`config.mk`:
```
export PLATFORM = ihp-sg13g2
export DESIGN_NAME = clarke_transform
export DESIGN_NICKNAME = d
export VERILOG_FILES = /design/src/rtl/clarke_transform.sv
export SDC_FILE = /design/constraint.sdc
export NUM_CORES = 1
export LEC_CHECK = 0
export BUFFER_PORTS_ARGS = -buffer_cell sg13g2_buf_2
export CORE_MARGIN = 20
export CORE_UTILIZATION = 30
export DETAILED_ROUTE_END_ITERATION = 8
export PLACE_DENSITY = 0.54
export SYNTH_ARGS = -nofsm -noshare
export SYNTH_HDL_FRONTEND = slang
export SYNTH_SLANG_ARGS = --single-unit
export TNS_END_PERCENT = 100
```
`constraint.sdc`:
```
create_clock -name clk -period 6.08 [get_ports clk]
set_input_delay 0.608 -clock clk [delete_from_list [all_inputs] [get_ports clk]]
set_output_delay 0.608 -clock clk [all_outputs]
set_load 0.01 [all_outputs]
```
`src/rtl/clarke_transform.sv`:
```
// -----------------------------------------------------------------------------
// clarke_transform
//   Fixed-point Clarke transform (abc -> alpha/beta) for a balanced three-phase
//   system, where c = -a - b is implied:
//       alpha = a
//       beta  = (a + 2b) / sqrt(3)
//   The block is fully pipelined. It accepts one sample per clock and has
//   three register stages. It has no stall and no backpressure.
//
// Parameters
//   D_WIDTH  signed width of a, b, alpha and beta (two's complement)
//   Q_BITS   fractional bits of all data; 1.0 = 2**Q_BITS
//
// Ports
//   clk    in   1        clock; all logic runs on the rising edge
//   rstb   in   1        asynchronous, active-low reset
//   a      in   D_WIDTH  phase-a sample
//   b      in   D_WIDTH  phase-b sample
//   start  in   1        input-valid strobe; a and b are sampled when it is high
//   alpha  out  D_WIDTH  alpha result; holds the last valid value
//   beta   out  D_WIDTH  beta result; holds the last valid value
//   done   out  1        output-valid strobe, three edges after start
// -----------------------------------------------------------------------------
module clarke_transform #(
    parameter int D_WIDTH = 18,
    parameter int Q_BITS  = 15
) (
    input  logic                       clk,
    input  logic                       rstb,
    input  logic signed [D_WIDTH-1:0]  a,
    input  logic signed [D_WIDTH-1:0]  b,
    input  logic                       start,
    output logic signed [D_WIDTH-1:0]  alpha,
    output logic signed [D_WIDTH-1:0]  beta,
    output logic                       done
);

    localparam int SW = D_WIDTH + 2;   // width of a + 2b
    localparam int KW = Q_BITS + 2;    // signed width of the 1/sqrt(3) coefficient
    localparam int PW = SW + KW;       // full product width

    // Computes K = round(2**q / sqrt(3)) using integer arithmetic only.
    // K is the largest k for which 3*(2k-1)^2 <= 4^(q+1).
    // This condition is the same as (k - 0.5) <= 2**q / sqrt(3).
    function automatic longint unsigned calc_k(input int q);
        longint unsigned k;
        longint unsigned t;
        longint unsigned d;
        longint unsigned lim;
        k   = 64'd0;
        lim = 64'd1 << (2 * q + 2);
        for (int bi = q; bi >= 0; bi--) begin
            t = k | (64'd1 << bi);
            d = 2 * t - 64'd1;
            if (3 * d * d <= lim) begin
                k = t;
            end
        end
        return k;
    endfunction

    localparam longint unsigned  K_VAL  = calc_k(Q_BITS);
    localparam logic signed [KW-1:0] K_COEF = $signed(K_VAL[KW-1:0]);

    localparam logic signed [PW-1:0] MAX_P =
        $signed({{(PW-D_WIDTH+1){1'b0}}, {(D_WIDTH-1){1'b1}}});
    localparam logic signed [PW-1:0] MIN_P =
        $signed({{(PW-D_WIDTH+1){1'b1}}, {(D_WIDTH-1){1'b0}}});

    // Adds one half LSB, then shifts arithmetically.
    // The result is round-half-up, so an exact .5 moves toward +infinity.
    function automatic logic signed [PW-1:0] round_shift(input logic signed [PW-1:0] p);
        logic signed [PW-1:0] half;
        half             = '0;
        half[Q_BITS-1]   = 1'b1;
        return (p + half) >>> Q_BITS;
    endfunction

    // Clamps a value to the signed D_WIDTH output range.
    function automatic logic signed [D_WIDTH-1:0] sat(input logic signed [PW-1:0] v);
        logic signed [PW-1:0] c;
        if (v > MAX_P) begin
            c = MAX_P;
        end else if (v < MIN_P) begin
            c = MIN_P;
        end else begin
            c = v;
        end
        return c[D_WIDTH-1:0];
    endfunction

    logic signed [SW-1:0]       w_sum;
    logic signed [PW-1:0]       w_prod;
    logic signed [D_WIDTH-1:0]  w_beta;

    logic signed [D_WIDTH-1:0]  r_alpha_p1;
    logic signed [SW-1:0]       r_sum_p1;
    logic                       r_vld_p1;

    logic signed [D_WIDTH-1:0]  r_alpha_p2;
    logic signed [PW-1:0]       r_prod_p2;
    logic                       r_vld_p2;

    logic signed [D_WIDTH-1:0]  r_alpha_p3;
    logic signed [D_WIDTH-1:0]  r_beta_p3;
    logic                       r_vld_p3;

    // Both addends are sign-extended to SW bits, so a + 2b cannot overflow.
    assign w_sum = $signed({{2{a[D_WIDTH-1]}}, a}) + $signed({b[D_WIDTH-1], b, 1'b0});

    // Both operands are extended to the product width before multiplying.
    // The exact product fits in PW bits, so the truncated result is exact.
    assign w_prod = $signed({{KW{r_sum_p1[SW-1]}}, r_sum_p1})
                  * $signed({{SW{K_COEF[KW-1]}}, K_COEF});

    assign w_beta = sat(round_shift(r_prod_p2));

    // ---- Stage 1: capture alpha and form a + 2b ----
    always_ff @(posedge clk or negedge rstb) begin
        if (!rstb) begin
            r_vld_p1   <= 1'b0;
            r_alpha_p1 <= '0;
            r_sum_p1   <= '0;
        end else begin
            r_vld_p1 <= start;
            if (start) begin
                r_alpha_p1 <= a;
                r_sum_p1   <= w_sum;
            end
        end
    end

    // ---- Stage 2: full-width multiply by 1/sqrt(3) ----
    always_ff @(posedge clk or negedge rstb) begin
        if (!rstb) begin
            r_vld_p2   <= 1'b0;
            r_alpha_p2 <= '0;
            r_prod_p2  <= '0;
        end else begin
            r_vld_p2 <= r_vld_p1;
            if (r_vld_p1) begin
                r_alpha_p2 <= r_alpha_p1;
                r_prod_p2  <= w_prod;
            end
        end
    end

    // ---- Stage 3: round, saturate and register the outputs ----
    // The output registers load only on valid samples.
    // Between valid samples they hold the last result.
    always_ff @(posedge clk or negedge rstb) begin
        if (!rstb) begin
            r_vld_p3   <= 1'b0;
            r_alpha_p3 <= '0;
            r_beta_p3  <= '0;
        end else begin
            r_vld_p3 <= r_vld_p2;
            if (r_vld_p2) begin
                r_alpha_p3 <= r_alpha_p2;
                r_beta_p3  <= w_beta;
            end
        end
    end

    assign alpha = r_alpha_p3;
    assign beta  = r_beta_p3;
    assign done  = r_vld_p3;

endmodule

```
`ihp-sg13g2_excerpts/config.mk`:
```
# Some lines of ihp-sg13g2/config.mk
# The design's config.mk overrides what is set with ?=.
export DONT_USE_CELLS += \
sg13g2_lgcp_1 \
sg13g2_sighold \
sg13g2_slgcp_1 \
sg13g2_dfrbp_2
export CORE_MARGIN ?= 17.5
export PLACE_DENSITY ?= 0.65
export MIN_ROUTING_LAYER    ?= Metal2
export MAX_ROUTING_LAYER    ?= Metal5
```
`ihp-sg13g2_excerpts/tech.lef`:
```
# Some lines of ihp-sg13g2/lef/sg13g2_tech.lef
LAYER Metal1
  TYPE ROUTING ;
  DIRECTION HORIZONTAL ;
  PITCH 0.42 ;
  WIDTH 0.16 ;
END Metal1
LAYER Metal2
  TYPE ROUTING ;
  DIRECTION VERTICAL ;
  PITCH 0.48 ;
  WIDTH 0.20 ;
END Metal2
LAYER Metal3
  TYPE ROUTING ;
  DIRECTION HORIZONTAL ;
  PITCH 0.42 ;
  WIDTH 0.20 ;
END Metal3
LAYER Metal4
  TYPE ROUTING ;
  DIRECTION VERTICAL ;
  PITCH 0.48 ;
  WIDTH 0.20 ;
END Metal4
LAYER Metal5
  TYPE ROUTING ;
  DIRECTION HORIZONTAL ;
  PITCH 0.42 ;
  WIDTH 0.20 ;
END Metal5
# Some lines of ihp-sg13g2/lef/sg13g2_stdcell.lef
SITE CoreSite
  CLASS CORE ;
  SIZE 0.48 BY 3.78 ;
END CoreSite
```
`ihp-sg13g2_excerpts/setRC.tcl`:
```
# Some lines of ihp-sg13g2/setRC.tcl
# Resistance in kohm and capacitance in pF, per um of wire. Final timing uses extracted values instead.
set_layer_rc -layer Metal2 -resistance 2.53519E-03 -capacitance 1.69121E-04
set_layer_rc -layer Metal3 -resistance 1.54329E-03 -capacitance 1.82832E-04
set_layer_rc -layer Metal4 -resistance 6.31424E-04 -capacitance 1.66454E-04
set_layer_rc -layer Metal5 -resistance 6.84051E-04 -capacitance 8.57431E-05
set_wire_rc -signal -resistance 2.07259E-03 -capacitance 1.73072E-04
set_wire_rc -clock -resistance 2.48603E-03 -capacitance 1.44812E-04
```
`ihp-sg13g2_excerpts/cells.lib`:
```
/* Parts of the Liberty data used for synthesis and timing (excerpt, values as in the source). It
   holds, for a selection of cell families, the type with the most total area after synthesis (run
   1). It also covers part of the worst setup path after synthesis (run 1). Delay tables are given
   for some arcs of that path. Where several tables fit an arc's edges, the slowest sets its delay;
   tables that set no delay on this path are left out. Further tables are examples, with their first
   few index points only. Other cells, attributes and tables are omitted. */
/* ihp-sg13g2/lib/sg13g2_stdcell_typ_1p20V_25C.lib */
library (sg13g2_stdcell_typ_1p20V_25C) {
  delay_model : table_lookup;
  capacitive_load_unit (1,pf);
  leakage_power_unit : "1pW";
  time_unit : "1ns";
  voltage_unit : "1V";
  nom_temperature : 25;
  nom_voltage : 1.2;
  operating_conditions (sg13g2_stdcell_typ_1p20V_25C) {
    process : 1;
    temperature : 25;
    voltage : 1.2;
  }
  power_lut_template (POWER_7x7ds1) {
    variable_1 : input_transition_time;
    variable_2 : total_output_net_capacitance;
  }
  lu_table_template (TIMING_DELAY_7x7ds1) {
    variable_1 : input_net_transition;
    variable_2 : total_output_net_capacitance;
  }
  power_lut_template (passive_POWER_7x1ds1) {
    variable_1 : input_transition_time;
  }
  cell (sg13g2_a21o_1) {
    area : 12.7008;
    pin (X) {
      direction : "output";
      function : "((A1*A2)+B1)";
      max_capacitance : 0.3;
      timing () {
        related_pin : "A2";
        timing_sense : positive_unate;
        timing_type : combinational;
        when : "!B1";
        cell_fall (TIMING_DELAY_7x7ds1) {
          index_1 ("0.0186, 0.0966, 0.174, 0.3294, 0.6408, 1.263, 2.5074");
          index_2 ("0.001, 0.0234, 0.039, 0.0648, 0.108, 0.18, 0.3");
          values ( \
            "0.100553, 0.165033, 0.201213, 0.259171, 0.355489, 0.515701, 0.782203", \
            "0.131804, 0.196942, 0.23306, 0.291116, 0.387456, 0.548023, 0.814058", \
            "0.153553, 0.220067, 0.256482, 0.31468, 0.411171, 0.57123, 0.837844", \
            "0.18601, 0.25557, 0.292401, 0.350942, 0.447564, 0.607951, 0.87445", \
            "0.229472, 0.306266, 0.343796, 0.40263, 0.499519, 0.660145, 0.926723", \
            "0.282862, 0.371853, 0.412092, 0.472445, 0.56862, 0.728643, 0.996356", \
            "0.351107, 0.459021, 0.503041, 0.567354, 0.664991, 0.826321, 1.09324" \
          );
        }
      }
    }
    pin (A1) {
      direction : "input";
      capacitance : 0.00271758;
      rise_capacitance : 0.00270998;
      fall_capacitance : 0.00272519;
    }
    pin (A2) {
      direction : "input";
      capacitance : 0.00280734;
      rise_capacitance : 0.00285139;
      fall_capacitance : 0.00276328;
    }
    pin (B1) {
      direction : "input";
      capacitance : 0.00263163;
      rise_capacitance : 0.00269596;
      fall_capacitance : 0.00256731;
    }
  }
  cell (sg13g2_dfrbpq_1) {
    area : 48.9888;
    cell_leakage_power : 510.516;
    pin (Q) {
      direction : "output";
      function : "IQ";
      max_capacitance : 0.3;
    }
    pin (CLK) {
      direction : "input";
      capacitance : 0.00276968;
      rise_capacitance : 0.00296935;
      fall_capacitance : 0.00253673;
      internal_power () {
        rise_power (passive_POWER_7x1ds1) {
          index_1 ("0.0186, 0.0966");
          values ( \
            "0.0110468, 0.0106605" \
          );
        }
      }
    }
    pin (D) {
      direction : "input";
      capacitance : 0.00141962;
      rise_capacitance : 0.00140953;
      fall_capacitance : 0.00142972;
    }
    pin (RESET_B) {
      direction : "input";
      capacitance : 0.00508666;
      rise_capacitance : 0.00509659;
      fall_capacitance : 0.00507838;
    }
    ff (IQ,IQN) {
      clear : "RESET_B'";
      clocked_on : "CLK";
      next_state : "D";
    }
  }
  cell (sg13g2_mux2_1) {
    area : 18.144;
    cell_leakage_power : 246.339;
    pin (X) {
      direction : "output";
      function : "(!S*A0)+(S*A1)";
      max_capacitance : 0.3;
      timing () {
        related_pin : "A1";
        timing_sense : positive_unate;
        timing_type : combinational;
        cell_fall (TIMING_DELAY_7x7ds1) {
          index_1 ("0.0186, 0.0966, 0.174, 0.3294, 0.6408, 1.263, 2.5074");
          index_2 ("0.001, 0.0234, 0.039, 0.0648, 0.108, 0.18, 0.3");
          values ( \
            "0.0969935, 0.171768, 0.209285, 0.267736, 0.364094, 0.52397, 0.790293", \
            "0.128675, 0.204437, 0.242149, 0.300674, 0.397011, 0.557194, 0.823168", \
            "0.152699, 0.230586, 0.268573, 0.327502, 0.423945, 0.58401, 0.850178", \
            "0.188545, 0.271794, 0.310339, 0.370033, 0.467021, 0.627078, 0.893433", \
            "0.239042, 0.332715, 0.372456, 0.432614, 0.529993, 0.690466, 0.957403", \
            "0.306832, 0.41617, 0.459313, 0.521213, 0.618894, 0.779639, 1.04617", \
            "0.400154, 0.532625, 0.581955, 0.649399, 0.748703, 0.910653, 1.17651" \
          );
        }
      }
    }
    pin (A0) {
      direction : "input";
      capacitance : 0.00278055;
      rise_capacitance : 0.00282301;
      fall_capacitance : 0.00273808;
    }
    pin (A1) {
      direction : "input";
      capacitance : 0.00288461;
      rise_capacitance : 0.0029269;
      fall_capacitance : 0.00284232;
    }
    pin (S) {
      direction : "input";
      capacitance : 0.00505031;
      rise_capacitance : 0.00509659;
      fall_capacitance : 0.00500403;
    }
  }
  cell (sg13g2_nor2_1) {
    area : 7.2576;
    cell_leakage_power : 82.9235;
    pin (Y) {
      direction : "output";
      function : "!(A+B)";
      max_capacitance : 0.3;
    }
    pin (A) {
      direction : "input";
      capacitance : 0.00304068;
      rise_capacitance : 0.00301218;
      fall_capacitance : 0.00306918;
    }
    pin (B) {
      direction : "input";
      capacitance : 0.00291906;
      rise_capacitance : 0.00299277;
      fall_capacitance : 0.00284534;
    }
  }
  cell (sg13g2_o21ai_1) {
    area : 9.072;
    cell_leakage_power : 126.64;
    pin (Y) {
      direction : "output";
      function : "!((A1+A2)*B1)";
      max_capacitance : 0.3;
      timing () {
        related_pin : "A2";
        timing_sense : negative_unate;
        timing_type : combinational;
        cell_rise (TIMING_DELAY_7x7ds1) {
          index_1 ("0.0186, 0.0966, 0.174, 0.3294, 0.6408, 1.263, 2.5074");
          index_2 ("0.001, 0.0234, 0.039, 0.0648, 0.108, 0.18, 0.3");
          values ( \
            "0.0584838, 0.216364, 0.323736, 0.501108, 0.797254, 1.29094, 2.11355", \
            "0.0878974, 0.251992, 0.359716, 0.537206, 0.834034, 1.32767, 2.1505", \
            "0.108542, 0.286795, 0.394957, 0.572486, 0.869307, 1.3633, 2.186", \
            "0.138326, 0.351492, 0.466028, 0.646014, 0.942668, 1.43697, 2.25916", \
            "0.182284, 0.454787, 0.590403, 0.787454, 1.09313, 1.58775, 2.4096", \
            "0.246029, 0.602823, 0.773941, 1.01491, 1.36082, 1.8818, 2.7062", \
            "0.341258, 0.812032, 1.03885, 1.34698, 1.78162, 2.39048, 3.28783" \
          );
        }
      }
    }
    pin (A1) {
      direction : "input";
      capacitance : 0.00337155;
      rise_capacitance : 0.00346418;
      fall_capacitance : 0.00327892;
    }
    pin (A2) {
      direction : "input";
      capacitance : 0.0033406;
      rise_capacitance : 0.00352754;
      fall_capacitance : 0.00315366;
    }
    pin (B1) {
      direction : "input";
      capacitance : 0.00320963;
      rise_capacitance : 0.00329962;
      fall_capacitance : 0.00311964;
    }
  }
  cell (sg13g2_xnor2_1) {
    area : 14.5152;
    cell_leakage_power : 194.767;
    pin (Y) {
      direction : "output";
      function : "!(A^B)";
      max_capacitance : 0.3;
      internal_power () {
        related_pin : "B";
        rise_power (POWER_7x7ds1) {
          index_1 ("0.0186, 0.0966");
          index_2 ("0.001, 0.0234, 0.039");
          values ( \
            "0.00795466, 0.0079216, 0.00774113", \
            "0.00761747, 0.00777512, 0.00773681" \
          );
        }
      }
    }
    pin (A) {
      direction : "input";
      capacitance : 0.00562179;
      rise_capacitance : 0.00565498;
      fall_capacitance : 0.0055886;
    }
    pin (B) {
      direction : "input";
      capacitance : 0.00508831;
      rise_capacitance : 0.00510961;
      fall_capacitance : 0.00506701;
    }
  }
}
```
Use of the excerpt's cells after synthesis (run 1)
instances and area
  cell type         count  total area (µm²)
  dfrbpq_1          115    5633.7
  xnor2_1           275    3991.7
  mux2_1            90     1633.0
  o21ai_1           177    1605.7
  nor2_1            211    1531.4
  a21o_1            56     711.2
  other types (34)  1112   10638.0
  all cells         2036   25744.7

Worst setup path after synthesis (run 1), arc by arc
OpenSTA, ideal clock, no wires.

launch
  kind = input port to flip-flop
  arrival at the input port = 0.6080 ns

arcs
  cell type  timing arc  transitions   input slew (ns)  load capacitance (pF)  arc delay (ns)
  buf_1      A -> X      fall -> fall  0.0000           0.0172                 0.0846
  a21oi_1    A1 -> Y     fall -> rise  0.0615           0.0035                 0.0763
  o21ai_1    A2 -> Y     rise -> fall  0.0547           0.0083                 0.0827
  a21o_1     A1 -> X     fall -> fall  0.0677           0.0022                 0.1144
  buf_1      A -> X      fall -> fall  0.0254           0.0142                 0.0883
  a21oi_1    B1 -> Y     fall -> rise  0.0532           0.0035                 0.0714
  o21ai_1    A1 -> Y     rise -> fall  0.0613           0.0116                 0.1082
  o21ai_1    A2 -> Y     fall -> rise  0.0892           0.0093                 0.1456
  nand3_1    C -> Y      rise -> fall  0.1337           0.0028                 0.1025
  a21o_1     A2 -> X     fall -> fall  0.0565           0.0022                 0.1193
  buf_1      A -> X      fall -> fall  0.0257           0.0116                 0.0819
  o21ai_1    A2 -> Y     fall -> rise  0.0454           0.0093                 0.1278
  nand3_1    C -> Y      rise -> fall  0.1294           0.0058                 0.1209
  a21o_1     A2 -> X     fall -> fall  0.0791           0.0086                 0.1470
  a21oi_1    A1 -> Y     fall -> rise  0.0442           0.0091                 0.1039
  o21ai_1    A1 -> Y     rise -> fall  0.1028           0.0116                 0.1237
  a221oi_1   A2 -> Y     fall -> rise  0.0923           0.0060                 0.1919
  nor3_1     A -> Y      rise -> fall  0.1446           0.0028                 0.0767
  a21oi_1    B1 -> Y     fall -> rise  0.0486           0.0088                 0.1020
  a21oi_1    A2 -> Y     rise -> fall  0.1023           0.0136                 0.1326
  mux2_1     S -> X      fall -> fall  0.1029           0.0051                 0.1525
  xnor2_1    B -> Y      fall -> fall  0.0419           0.0028                 0.0891
  mux2_1     A1 -> X     fall -> fall  0.0393           0.0014                 0.1068

end of the path
  arrival time = 3.1581 ns
  required time = 5.9576 ns
  path slack = 2.7994 ns

==> run summary, run 1 <==
Status - finished with violations
Failing checks - max-fanout violations
Vias per cell - 6.56
Syn avg cell area - 12.6 sq um
Final Cycle Share - 67.9%
HP Start - r_vld_p1
Crit path max fanout - 8
Hold slack - 0.278 ns
CTS max path bufs - 3
Clock transition at path regs - 0.02 ns
Crit path max-delay family - compound AO/OA/AOI/OAI gates
RSZ-0062 raised after global routing - no
Die Width - 333 um
Area share of and/or/nand/nor cells after synthesis - 24.4%
Initial Util - 30.7%
Post-synthesis sequential area ratio - 21.9%
Worst min-delay path class - reg2reg
Max-Cap Viols - 0
Final setup vio count - 0
Slew headroom - 77.6%
CTS HTree Levels - 5
Critical Path AT - 4.30 ns
Distinct cells, synth - 40
Ports - 76
All-Layer GR Usage - 6.86%
Layout Skew - 0.0118 ns
Synth Register Bits - 115
Slowest-stage cell, CP - xor2_1
Hold Path Cell Cnt - 0
Reg2reg setup slack - 1.95 ns
Core area - 84000 sq um
DRC viols - 0
Final ANT Viol Nets - 0
Worst Path Required - 6.25 ns
Startpoint Class - flop
CTS tree - built
Largest family of logic cells by synthesized area - simple AND/OR/NAND/NOR gates
Grt ovf - 0
Final #Nets - 2139
Antenna diode count - 0
Final Hold Vio Count - 0
Worst-Margin Slew - 0.561 ns
CP Capture Type - flop
Max Fclk - 242 MHz
Crit-path max cell delay - 0.35 ns
Hold Buf Count CTS - 0
Drt initial violations - 656
Via Count - 13842
Synth warn - 1
Final WL - 59.2 mm
Multiplexer area fraction after synthesis - 6.34%
Compound-cell area share of the yosys netlist - 19.4%
# placed instances - 2049
Sink Count - 115
Buffers on Ports - 75
Max-fanout violation count - 1
Crit Path Category - reg2reg
Hpwl dp - 49.0 mm
Cts bufs inserted - 49
Synth Instances - 2036
Ratio of cells with drive above 1 in the final layout - 7.25%
Synthesis-to-finish area growth - 7.96%
First-pass GRT wire length - 92.0 mm
Max-slew violations - 0
Post-synth net total - 2075
Largest net degree at the start of global routing - 17
Routability cong. - 0.485
Wire length per cell - 28.0 um
Min cycle time layout - 4.13 ns
# rows - 76
N_taps - 0
Initial antenna violation count - 0
First-pass detailed-route iteration total - 5
Resize count post-CTS - 0
Primary FF master, synth - dfrbpq_1
Vias in the first global route - 13784
Worst path most repeated cell - xnor2_1
Chip height - 333 um
Hold EP - r_vld_p2
Die area - 111000 sq um
Worst Reg-to-Reg Cells - 22
WP buf/inv - 2
Root Driver - buf_16
Post-synthesis xor/xnor area fraction - 19.2%
Clock insertion delay at the later pin of the skew report - 0.29 ns
Crit-path cells - buf_1 -> buf_1 -> xor2_1 -> xnor2_1 -> xnor2_1 -> xnor2_1 -> o21ai_1 -> xor2_1 -> nand3_1 -> nand2_1 -> xnor2_1 -> a221oi_1 -> nor2b_1 -> a221oi_1 -> nand3_1 -> a21oi_2 -> a21oi_2 -> a21o_1 -> a21o_1 -> o21ai_1 -> xnor2_1 -> mux2_1
# Post-CTS Setup Buffers - 0
Sum Neg Setup Slack - 0 ns
Critical R2R Launch - r_sum_p1[8]
Fillers - 5596
Mapped Area - 25700 sq um
Reg2reg end - r_prod_p2[28]
Final non-filler cell total - 2111
[state kept, by name, summed over array words and instances, names as in the netlist]
signal      count
alpha          18
beta           18
done            1
r_alpha_p1     18
r_alpha_p2     18
r_prod_p2      21
r_sum_p1       19
r_vld_p1        1
r_vld_p2        1
[cell usage in the layout (no fill, tap or decap), types with 15 or more instances in the layout]
master	instances
buf_16	49
or2_1	35
a21o_1	56
a21oi_1	163
nand2b_1	40
and2_1	40
buf_1	141
a221oi_1	41
nand2_1	190
buf_2	75
nor2_1	211
a22oi_1	44
inv_1	67
mux2_1	90
nor3_1	41
o21ai_1	177
xnor2_1	275
nand3_1	57
or3_1	15
dfrbpq_1	115
nor2b_1	44
xor2_1	65
[cell usage after synthesis (20+ instances only)]
cell type	number	area share (%)
a21oi_1	163	5.7
nor2_1	211	5.9
a221oi_1	41	2.3
a21o_1	56	2.8
nand2_1	190	5.4
nand2b_1	40	1.4
xor2_1	65	3.7
buf_1	134	3.8
a22oi_1	44	1.9
dfrbpq_1	115	22
buf_4	20	1.1
mux2_1	90	6.3
inv_1	54	1.1
nor3_1	41	1.4
nand3_1	57	2.0
nor2b_1	44	1.6
xnor2_1	275	16
o21ai_1	177	6.2
buf_2	34	1.2
and2_1	40	1.4
or2_1	35	1.2
[routing by layer]
layer | track usage (%) | wire [um] | up-vias
Metal1 | - | - | 7062
Metal2 | 16.3 | 29300 | 6424
Metal3 | 11.4 | 27400 | 353
Metal4 | 0.160 | 2440 | 3
Metal5 | 0 | 25 | -
[worst reg2reg max path: stages, from the launching register on]
cell,delay [ns]
dfrbpq_1,0.33
buf_1,0.26
buf_1,0.25
xor2_1,0.35
xnor2_1,0.15
xnor2_1,0.12
xnor2_1,0.13
o21ai_1,0.31
xor2_1,0.21
nand3_1,0.19
nand2_1,0.08
xnor2_1,0.17
a221oi_1,0.12
nor2b_1,0.11
a221oi_1,0.23
nand3_1,0.17
a21oi_2,0.15
a21oi_2,0.10
a21o_1,0.17
a21o_1,0.13
o21ai_1,0.05
xnor2_1,0.12
mux2_1,0.10
[final cells by class]
class                   count  area, sq um  share of cell area (%)
multi-input cells        1659        17800                    64.2
flip-flops and latches    115         5630                    20.3
inverters                  59          330                    1.19
repair buffers            216         1700                    6.13
clock buffers              49         2220                    8.00
clock inverters            13         70.8                   0.255
[stage by stage]
step           setup slack (ns)  cell area, sq um  util (%)
5_1_grt                    1.55             27800      33.1
3_5_place_dp               1.98             25500      30.4
2_1_floorplan              2.80             25700         -
4_1_cts                    1.93             27800      33.1
6_report                   1.95             27800      33.1
3_3_place_gp               1.98             25500      30.4
[worst max path at each step]
| stage | slack, ns | from | to | cells after the start |
|---|---|---|---|---|
| 2_1_floorplan | 2.80 | a[1] | r_sum_p1[18] | 23 |
| 3_3_place_gp | 1.98 | r_sum_p1[8] | r_prod_p2[32] | 22 |
| 3_5_place_dp | 1.98 | r_sum_p1[8] | r_prod_p2[28] | 22 |
| 4_1_cts | 1.93 | r_sum_p1[8] | r_prod_p2[28] | 22 |
| 5_1_grt | 1.55 | r_sum_p1[8] | r_prod_p2[28] | 22 |
| 6_report | 1.95 | r_sum_p1[8] | r_prod_p2[28] | 22 |
[cells by family after synthesis]
family                 count (synthesis)
flip-flops                           115
multiplexers                          90
XOR/XNOR                             340
AND/OR/NAND/NOR                      740
buffers and inverters                262
AO/OA/AOI/OAI                        489
Power of run 1 is left out: the tool's default activity adds up to more than one toggle a clock period on the data nets, which glitch-free logic cannot reach.
==> run 2, diff against run 1 <==
--- a/config.mk
+++ b/config.mk
@@ -5,11 +5,12 @@
 export SDC_FILE = /design/constraint.sdc
 export NUM_CORES = 1
 export LEC_CHECK = 0
+export ABC_AREA = 1
 export BUFFER_PORTS_ARGS = -buffer_cell sg13g2_buf_2
 export CORE_MARGIN = 20
 export CORE_UTILIZATION = 30
 export DETAILED_ROUTE_END_ITERATION = 8
-export PLACE_DENSITY = 0.54
+export PLACE_DENSITY = 0.56
 export SYNTH_ARGS = -nofsm -noshare
 export SYNTH_HDL_FRONTEND = slang
 export SYNTH_SLANG_ARGS = --single-unit
==> constraint.sdc (replaced) <==
create_clock -name clk -period 3.5 [get_ports clk]
set_input_delay 0.35 -clock clk [delete_from_list [all_inputs] [get_ports clk]]
set_output_delay 0.35 -clock clk [all_outputs]
set_load 0.01 [all_outputs]
==> run summary, run 2 <==
Status - finished with violations (unchanged)
Failing checks - max-fanout violations (unchanged)
N_taps - 0 (unchanged)
Commonest cells in the netlist - 317 x nand2_1, 196 x inv_1, 164 x nor2_1 (was 275 x xnor2_1, 211 x nor2_1, 190 x nand2_1)
Die Width - 303 um (was 333 um)
Final ANT Viol Nets - 0 (unchanged)
Area contributors post-synth - dfrbpq_1 27%, nand2_1 11%, xnor2_1 11% (was dfrbpq_1 22%, xnor2_1 16%, mux2_1 6.3%)
Synth Instances - 1720 (was 2036)
Vias in the first global route - 10900 (was 13784)
DRC viols - 0 (unchanged)
Worst path most repeated cell - nand2_2 (was xnor2_1)
Worst Path Required - 3.74 ns (was 6.25 ns)
Initial antenna violation count - 0 (unchanged)
Distinct cells, synth - 30 (was 40)
First-pass GRT wire length - 65.3 mm (was 92.0 mm)
Placed cell area - 21500 sq um (was 25500 sq um)
Drt initial violations - 363 (was 656)
Worst-Margin Slew - 0.283 ns (was 0.561 ns)
WP buf/inv - 3 (was 2)
Layout Skew - 0.00855 ns (was 0.0118 ns)
RSZ-0062 raised after global routing - yes (was no)
CTS tree - built (unchanged)
Most flops, register - r_prod_p2 (unchanged)
Fillers - 4569 (was 5596)
Worst min-delay path class - in2reg (was reg2reg)
Max-Cap Viols - 0 (unchanged)
Max-slew violations - 0 (unchanged)
Ports - 76 (unchanged)
# placed instances - 1867 (was 2049)
Buffers on Ports - 75 (unchanged)
Final non-filler cell total - 2038 (was 2111)
Synth warn - 1 (unchanged)
Synthesis-to-finish area growth - 17.1% (was 7.96%)
Chip height - 303 um (was 333 um)
Mapped Area - 20800 sq um (was 25700 sq um)
Reg2reg end - r_prod_p2[30] (was r_prod_p2[28])
Largest net degree at the start of global routing - 17 (unchanged)
Critical R2R Launch - r_sum_p1[2] (was r_sum_p1[8])
All-Layer GR Usage - 5.75% (was 6.86%)
Cts bufs inserted - 49 (unchanged)
Core Util, Final - 36.1% (was 33.1%)
Max-fanout violation count - 1 (unchanged)
Flip-flop count of the largest register after layout - 21 (unchanged)
CP Capture Type - flop (unchanged)
Clock insertion delay at the later pin of the skew report - 0.37 ns (was 0.29 ns)
Crit Path Category - reg2reg (unchanged)
Synth Register Bits - 115 (unchanged)
Commonest cells after routing, fill and taps aside - 262 x nand2_1, 226 x buf_1, 199 x inv_1 (was 275 x xnor2_1, 211 x nor2_1, 190 x nand2_1)
Post-route cell area - 24400 sq um (was 27800 sq um)
Largest regs - r_prod_p2 (21), r_sum_p1 (19) (unchanged)
Worst Reg-to-Reg Cells - 40 (was 22)
Synth area leader - dfrbpq_1 (unchanged)
Startpoint Class - flop (unchanged)
Die area - 92100 sq um (was 111000 sq um)
Vias per cell - 5.41 (was 6.56)
Syn avg cell area - 12.1 sq um (was 12.6 sq um)
Critical Path AT - 3.55 ns (was 4.30 ns)
Primary FF master, synth - dfrbpq_1 (unchanged)
Final setup vio count - 0 (unchanged)
Sink Count - 115 (unchanged)
Critical Path End - r_prod_p2[30] (was r_prod_p2[28])
Crit path max-delay family - simple AND/OR/NAND/NOR gates (was compound AO/OA/AOI/OAI gates)
Max Fclk - 302 MHz (was 242 MHz)
Clock transition at path regs - 0.02 ns (about the same)
Wire length per cell - 20.5 um (was 28.0 um)
Reg2reg setup slack - 0.19 ns (was 1.95 ns)
Post-synth net total - 1759 (was 2075)
Min cycle time layout - 3.31 ns (was 4.13 ns)
First-pass detailed-route iteration total - 5 (unchanged)
Grt ovf - 0 (unchanged)
Core area - 67600 sq um (was 84000 sq um)
Most common cell after layout, fill and taps aside - nand2_1 (was xnor2_1)
Ratio of cells with drive above 1 in the final layout - 15.5% (was 7.25%)
Crit-path max cell delay - 0.26 ns (was 0.35 ns)
Initial Util - 30.8% (was 30.7%)
Antenna diode count - 0 (unchanged)
Final Cycle Share - 94.6% (was 67.9%)
CTS max path bufs - 3 (unchanged)
Root Driver - buf_8 (was buf_16)
Slew headroom - 88.7% (was 77.6%)
Crit. Startpoint - r_sum_p1[2] (was r_sum_p1[8])
Cell depth of the worst setup path - 40 (was 22)
Hpwl dp - 34.0 mm (was 49.0 mm)
Via Count - 11021 (was 13842)
CTS HTree Levels - 5 (unchanged)
Routability cong. - 0.525 (was 0.485)
Post-synth top area share - 27.1% (was 21.9%)
Slowest-stage cell, CP - xnor2_1 (was xor2_1)
Final #Nets - 2066 (was 2139)
# rows - 68 (was 76)
Post-synthesis sequential area ratio - 27.1% (was 21.9%)
Top-count cell post-synth - nand2_1 (was xnor2_1)
Final WL - 41.8 mm (was 59.2 mm)
Final Hold Vio Count - 0 (unchanged)
Hold Buf Count CTS - 0 (unchanged)
Crit path max fanout - 6 (was 8)
==> run 2: through the flow <==
stage          hold slack [ns]  setup WS, ns  setup TNS (ns)
2_1_floorplan            0.191         0.469               0
3_3_place_gp             0.269        0.0695               0
3_5_place_dp             0.275        0.0334               0
4_1_cts                  0.146       0.00547               0
5_1_grt                  0.154        -0.131          -0.452
6_report                 0.175         0.190               0
==> run 2: final cells by class <==
type	count	area [sq um]	share of cell area, %
Clock buffer	49	1500	6.17
Clock inverter	13	70.8	0.290
Inverter	201	1120	4.61
Multi-Input combinational cell	1332	13400	54.8
Sequential cell	115	5660	23.2
Timing Repair Buffer	328	2660	10.9
==> run 2: metal layers <==
layer	GRT usage (%)	wire length [um]	vias up
Metal1	-	-	6107
Metal2	14.1	22900	4762
Metal3	9.36	18100	152
Metal4	0.0323	823	0
Metal5	0	0	-
==> run 2: logic make-up after synthesis <==
kind of cell / Yosys count / share of synthesized area, %
multiplexers: 17 / 1.48
buffers and inverters: 273 / 10.2
flip-flops: 115 / 27.1
AO/OA/AOI/OAI: 266 / 12.2
AND/OR/NAND/NOR: 790 / 31.0
XOR/XNOR: 259 / 18.1
==> run 2: tightest hold or removal path, delay by kind of cell <==
kind / cells / cell delay, ns
compound gates: 1 / 0.05
buf+inv: 1 / 0.06
simple gates: 1 / 0.05
==> run 2: worst min path at each step <==
stage | cells after the start | startpoint | end | slack [ns]
floorplan | 0 | r_vld_p2 | done | 0.19
global placement | 2 | r_alpha_p1[12] | r_alpha_p2[12] | 0.27
detailed placement | 2 | r_alpha_p1[1] | r_alpha_p2[1] | 0.28
CTS | 3 | a[0] | r_alpha_p1[0] | 0.15
global route | 3 | a[0] | r_alpha_p1[0] | 0.15
finish | 3 | a[0] | r_alpha_p1[0] | 0.18
==> run 2: repair_timing <==
action / 4_1_cts / 5_1_grt
setup buffers: 0 / 110
setup endpoints to repair: 0 / 11
resized for setup: 0 / 130
Power of run 2 is left out for the same reason.
==> run 3, diff against run 2 <==
--- a/config.mk
+++ b/config.mk
@@ -6,7 +6,7 @@
 export NUM_CORES = 1
 export LEC_CHECK = 0
 export ABC_AREA = 1
-export BUFFER_PORTS_ARGS = -buffer_cell sg13g2_buf_2
+export BUFFER_PORTS_ARGS = -buffer_cell sg13g2_buf_1
 export CORE_MARGIN = 20
 export CORE_UTILIZATION = 30
 export DETAILED_ROUTE_END_ITERATION = 8
==> run summary, run 3 (synthesis gave the netlist of run 2 again) <==
Clock insertion delay at the later pin of the skew report - 0.37 ns (about the same)
All-Layer GR Usage - 5.52% (was 5.75%)
Crit Path Category - reg2reg (unchanged)
Crit path max fanout - 7 (was 6)
Final ANT Viol Nets - 0 (unchanged)
Hold Path Cell Cnt - 3 (unchanged)
Final Hold Vio Count - 0 (unchanged)
Metal2 WL - 21.1 mm (was 22.9 mm)
Slew headroom - 89.5% (was 88.7%)
Buffers on Ports - 75 (unchanged)
Worst min-delay path class - in2reg (unchanged)
Hold EP - r_alpha_p1[0] (unchanged)
Drt initial violations - 328 (was 363)
Post-route cell area - 23500 sq um (was 24400 sq um)
Vias per cell - 5.43 (was 5.41)
Final Cycle Share - 95.0% (was 94.6%)
Hold slack - 0.170 ns (was 0.175 ns)
Metal3 wire len - 17.7 mm (was 18.1 mm)
DRC viols - 0 (unchanged)
Worst-Margin Slew - 0.263 ns (was 0.283 ns)
Status - finished with violations (unchanged)
CP Capture Type - flop (unchanged)
Core area - 67600 sq um (unchanged)
Fillers - 4558 (was 4569)
Root Driver - buf_8 (unchanged)
CTS tree - built (unchanged)
Wire length per cell - 20.1 um (was 20.5 um)
Max-fanout violation count - 1 (unchanged)
Flip-flop count of the largest register after layout - 21 (unchanged)
CTS max path bufs - 3 (unchanged)
Slowest-stage cell, CP - xor2_1 (was xnor2_1)
RSZ-0062 raised after global routing - yes (unchanged)
Critical R2R Launch - r_sum_p1[8] (was r_sum_p1[2])
Final #Nets - 1993 (was 2066)
Worst Reg-to-Reg Cells - 33 (was 40)
Max Fclk - 301 MHz (was 302 MHz)
Most flops, register - r_prod_p2 (unchanged)
N_taps - 0 (unchanged)
Largest net degree at the start of global routing - 17 (unchanged)
Ports - 76 (unchanged)
Reg2reg end - r_prod_p2[31] (was r_prod_p2[30])
Most common cell after layout, fill and taps aside - nand2_1 (unchanged)
CTS HTree Levels - 5 (unchanged)
Grt ovf - 0 (unchanged)
Startpoint Class - flop (unchanged)
Sink Count - 115 (unchanged)
HP Start - a[0] (unchanged)
Cts bufs inserted - 49 (unchanged)
Synthesis-to-finish area growth - 12.8% (was 17.1%)
Die Width - 303 um (unchanged)
Max-Cap Viols - 0 (unchanged)
Clock transition at path regs - 0.02 ns (about the same)
Hold Buf Count CTS - 0 (unchanged)
Critical Path AT - 3.58 ns (was 3.55 ns)
Max-slew violations - 0 (unchanged)
First-pass GRT wire length - 62.9 mm (was 65.3 mm)
Via Count - 10674 (was 11021)
Reg2reg setup slack - 0.17 ns (was 0.19 ns)
Worst Path Required - 3.75 ns (was 3.74 ns)
Layout Skew - 0.00819 ns (was 0.00855 ns)
Final WL - 39.5 mm (was 41.8 mm)
Routed length on Metal4 - 671 um (was 823 um)
Routability cong. - 0.527 (was 0.525)
Ratio of cells with drive above 1 in the final layout - 9.06% (was 15.5%)
Hpwl dp - 33.0 mm (was 34.0 mm)
Largest regs - r_prod_p2 (21), r_sum_p1 (19) (unchanged)
Final setup vio count - 0 (unchanged)
Worst path most repeated cell - nand2_2 (unchanged)
Initial Util - 30.8% (unchanged)
Initial antenna violation count - 0 (unchanged)
Antenna diode count - 0 (unchanged)
Failing checks - max-fanout violations (unchanged)
Vias in the first global route - 10621 (was 10900)
# rows - 68 (unchanged)
Sum Neg Setup Slack - 0 ns (unchanged)
Min cycle time layout - 3.33 ns (was 3.31 ns)
Placed cell area - 21300 sq um (was 21500 sq um)
Crit-path max cell delay - 0.20 ns (was 0.26 ns)
Commonest cells after routing, fill and taps aside - 298 x nand2_1, 232 x buf_1, 206 x inv_1 (was 262 x nand2_1, 226 x buf_1, 199 x inv_1)
First-pass detailed-route iteration total - 5 (unchanged)
Die area - 92100 sq um (unchanged)
Chip height - 303 um (unchanged)
[run 3: layout make-up]
class	count	area (sq um)	share of cell area (%)
inverter	201	1110	4.72
sequential	115	5660	24.1
multi-input combinational	1332	13200	56.1
clock inverter	13	70.8	0.301
clock buffer	49	1500	6.40
timing repair buffer	255	1980	8.42
[run 3: how the worst max path moves through the flow]
stage	startpoint	endpoint	slack, ns	cells past startpoint
2_1_floorplan	r_sum_p1[9]	r_prod_p2[32]	0.47	33
3_3_place_gp	r_sum_p1[3]	r_prod_p2[31]	0.09	42
3_5_place_dp	r_sum_p1[4]	r_prod_p2[31]	0.02	41
4_1_cts	r_sum_p1[4]	r_prod_p2[31]	0.01	41
5_1_grt	r_sum_p1[5]	r_prod_p2[31]	-0.13	40
6_report	r_sum_p1[8]	r_prod_p2[31]	0.17	33
[run 3: repair_timing]
item	4_1_cts	5_1_grt
setup buffers	0	49
setup endpoints to repair	0	10
resized for setup	0	62
[run 3: per-stage QoR]
stage	cells	setup slack, ns	util (%)
CTS	1919	0.0132	33.9
global placement	1857	0.0932	31.6
floorplan	1720	0.469	-
detailed placement	1857	0.0200	31.6
global route	1965	-0.128	34.7
finish	1965	0.174	34.7
[run 3: worst max-delay path: cells and delay by family (launching register included)]
| family | cells | cell delay (ns) |
|---|---|---|
| buf+inv | 1 | 0.09 |
| xor+xnor | 10 | 1.52 |
| flops | 1 | 0.19 |
| simple gates | 21 | 1.25 |
| compound gates | 1 | 0.19 |
[run 3: routing by layer]
| metal | share of wire (%) | vias to the layer above | track usage (%) |
|---|---|---|---|
| Metal5 | 0 | - | 0 |
| Metal4 | 1.7 | 0 | 0.00923 |
| Metal1 | - | 5957 | - |
| Metal3 | 45 | 115 | 9.15 |
| Metal2 | 53 | 4602 | 13.3 |
Power of run 3 is left out for the same reason.
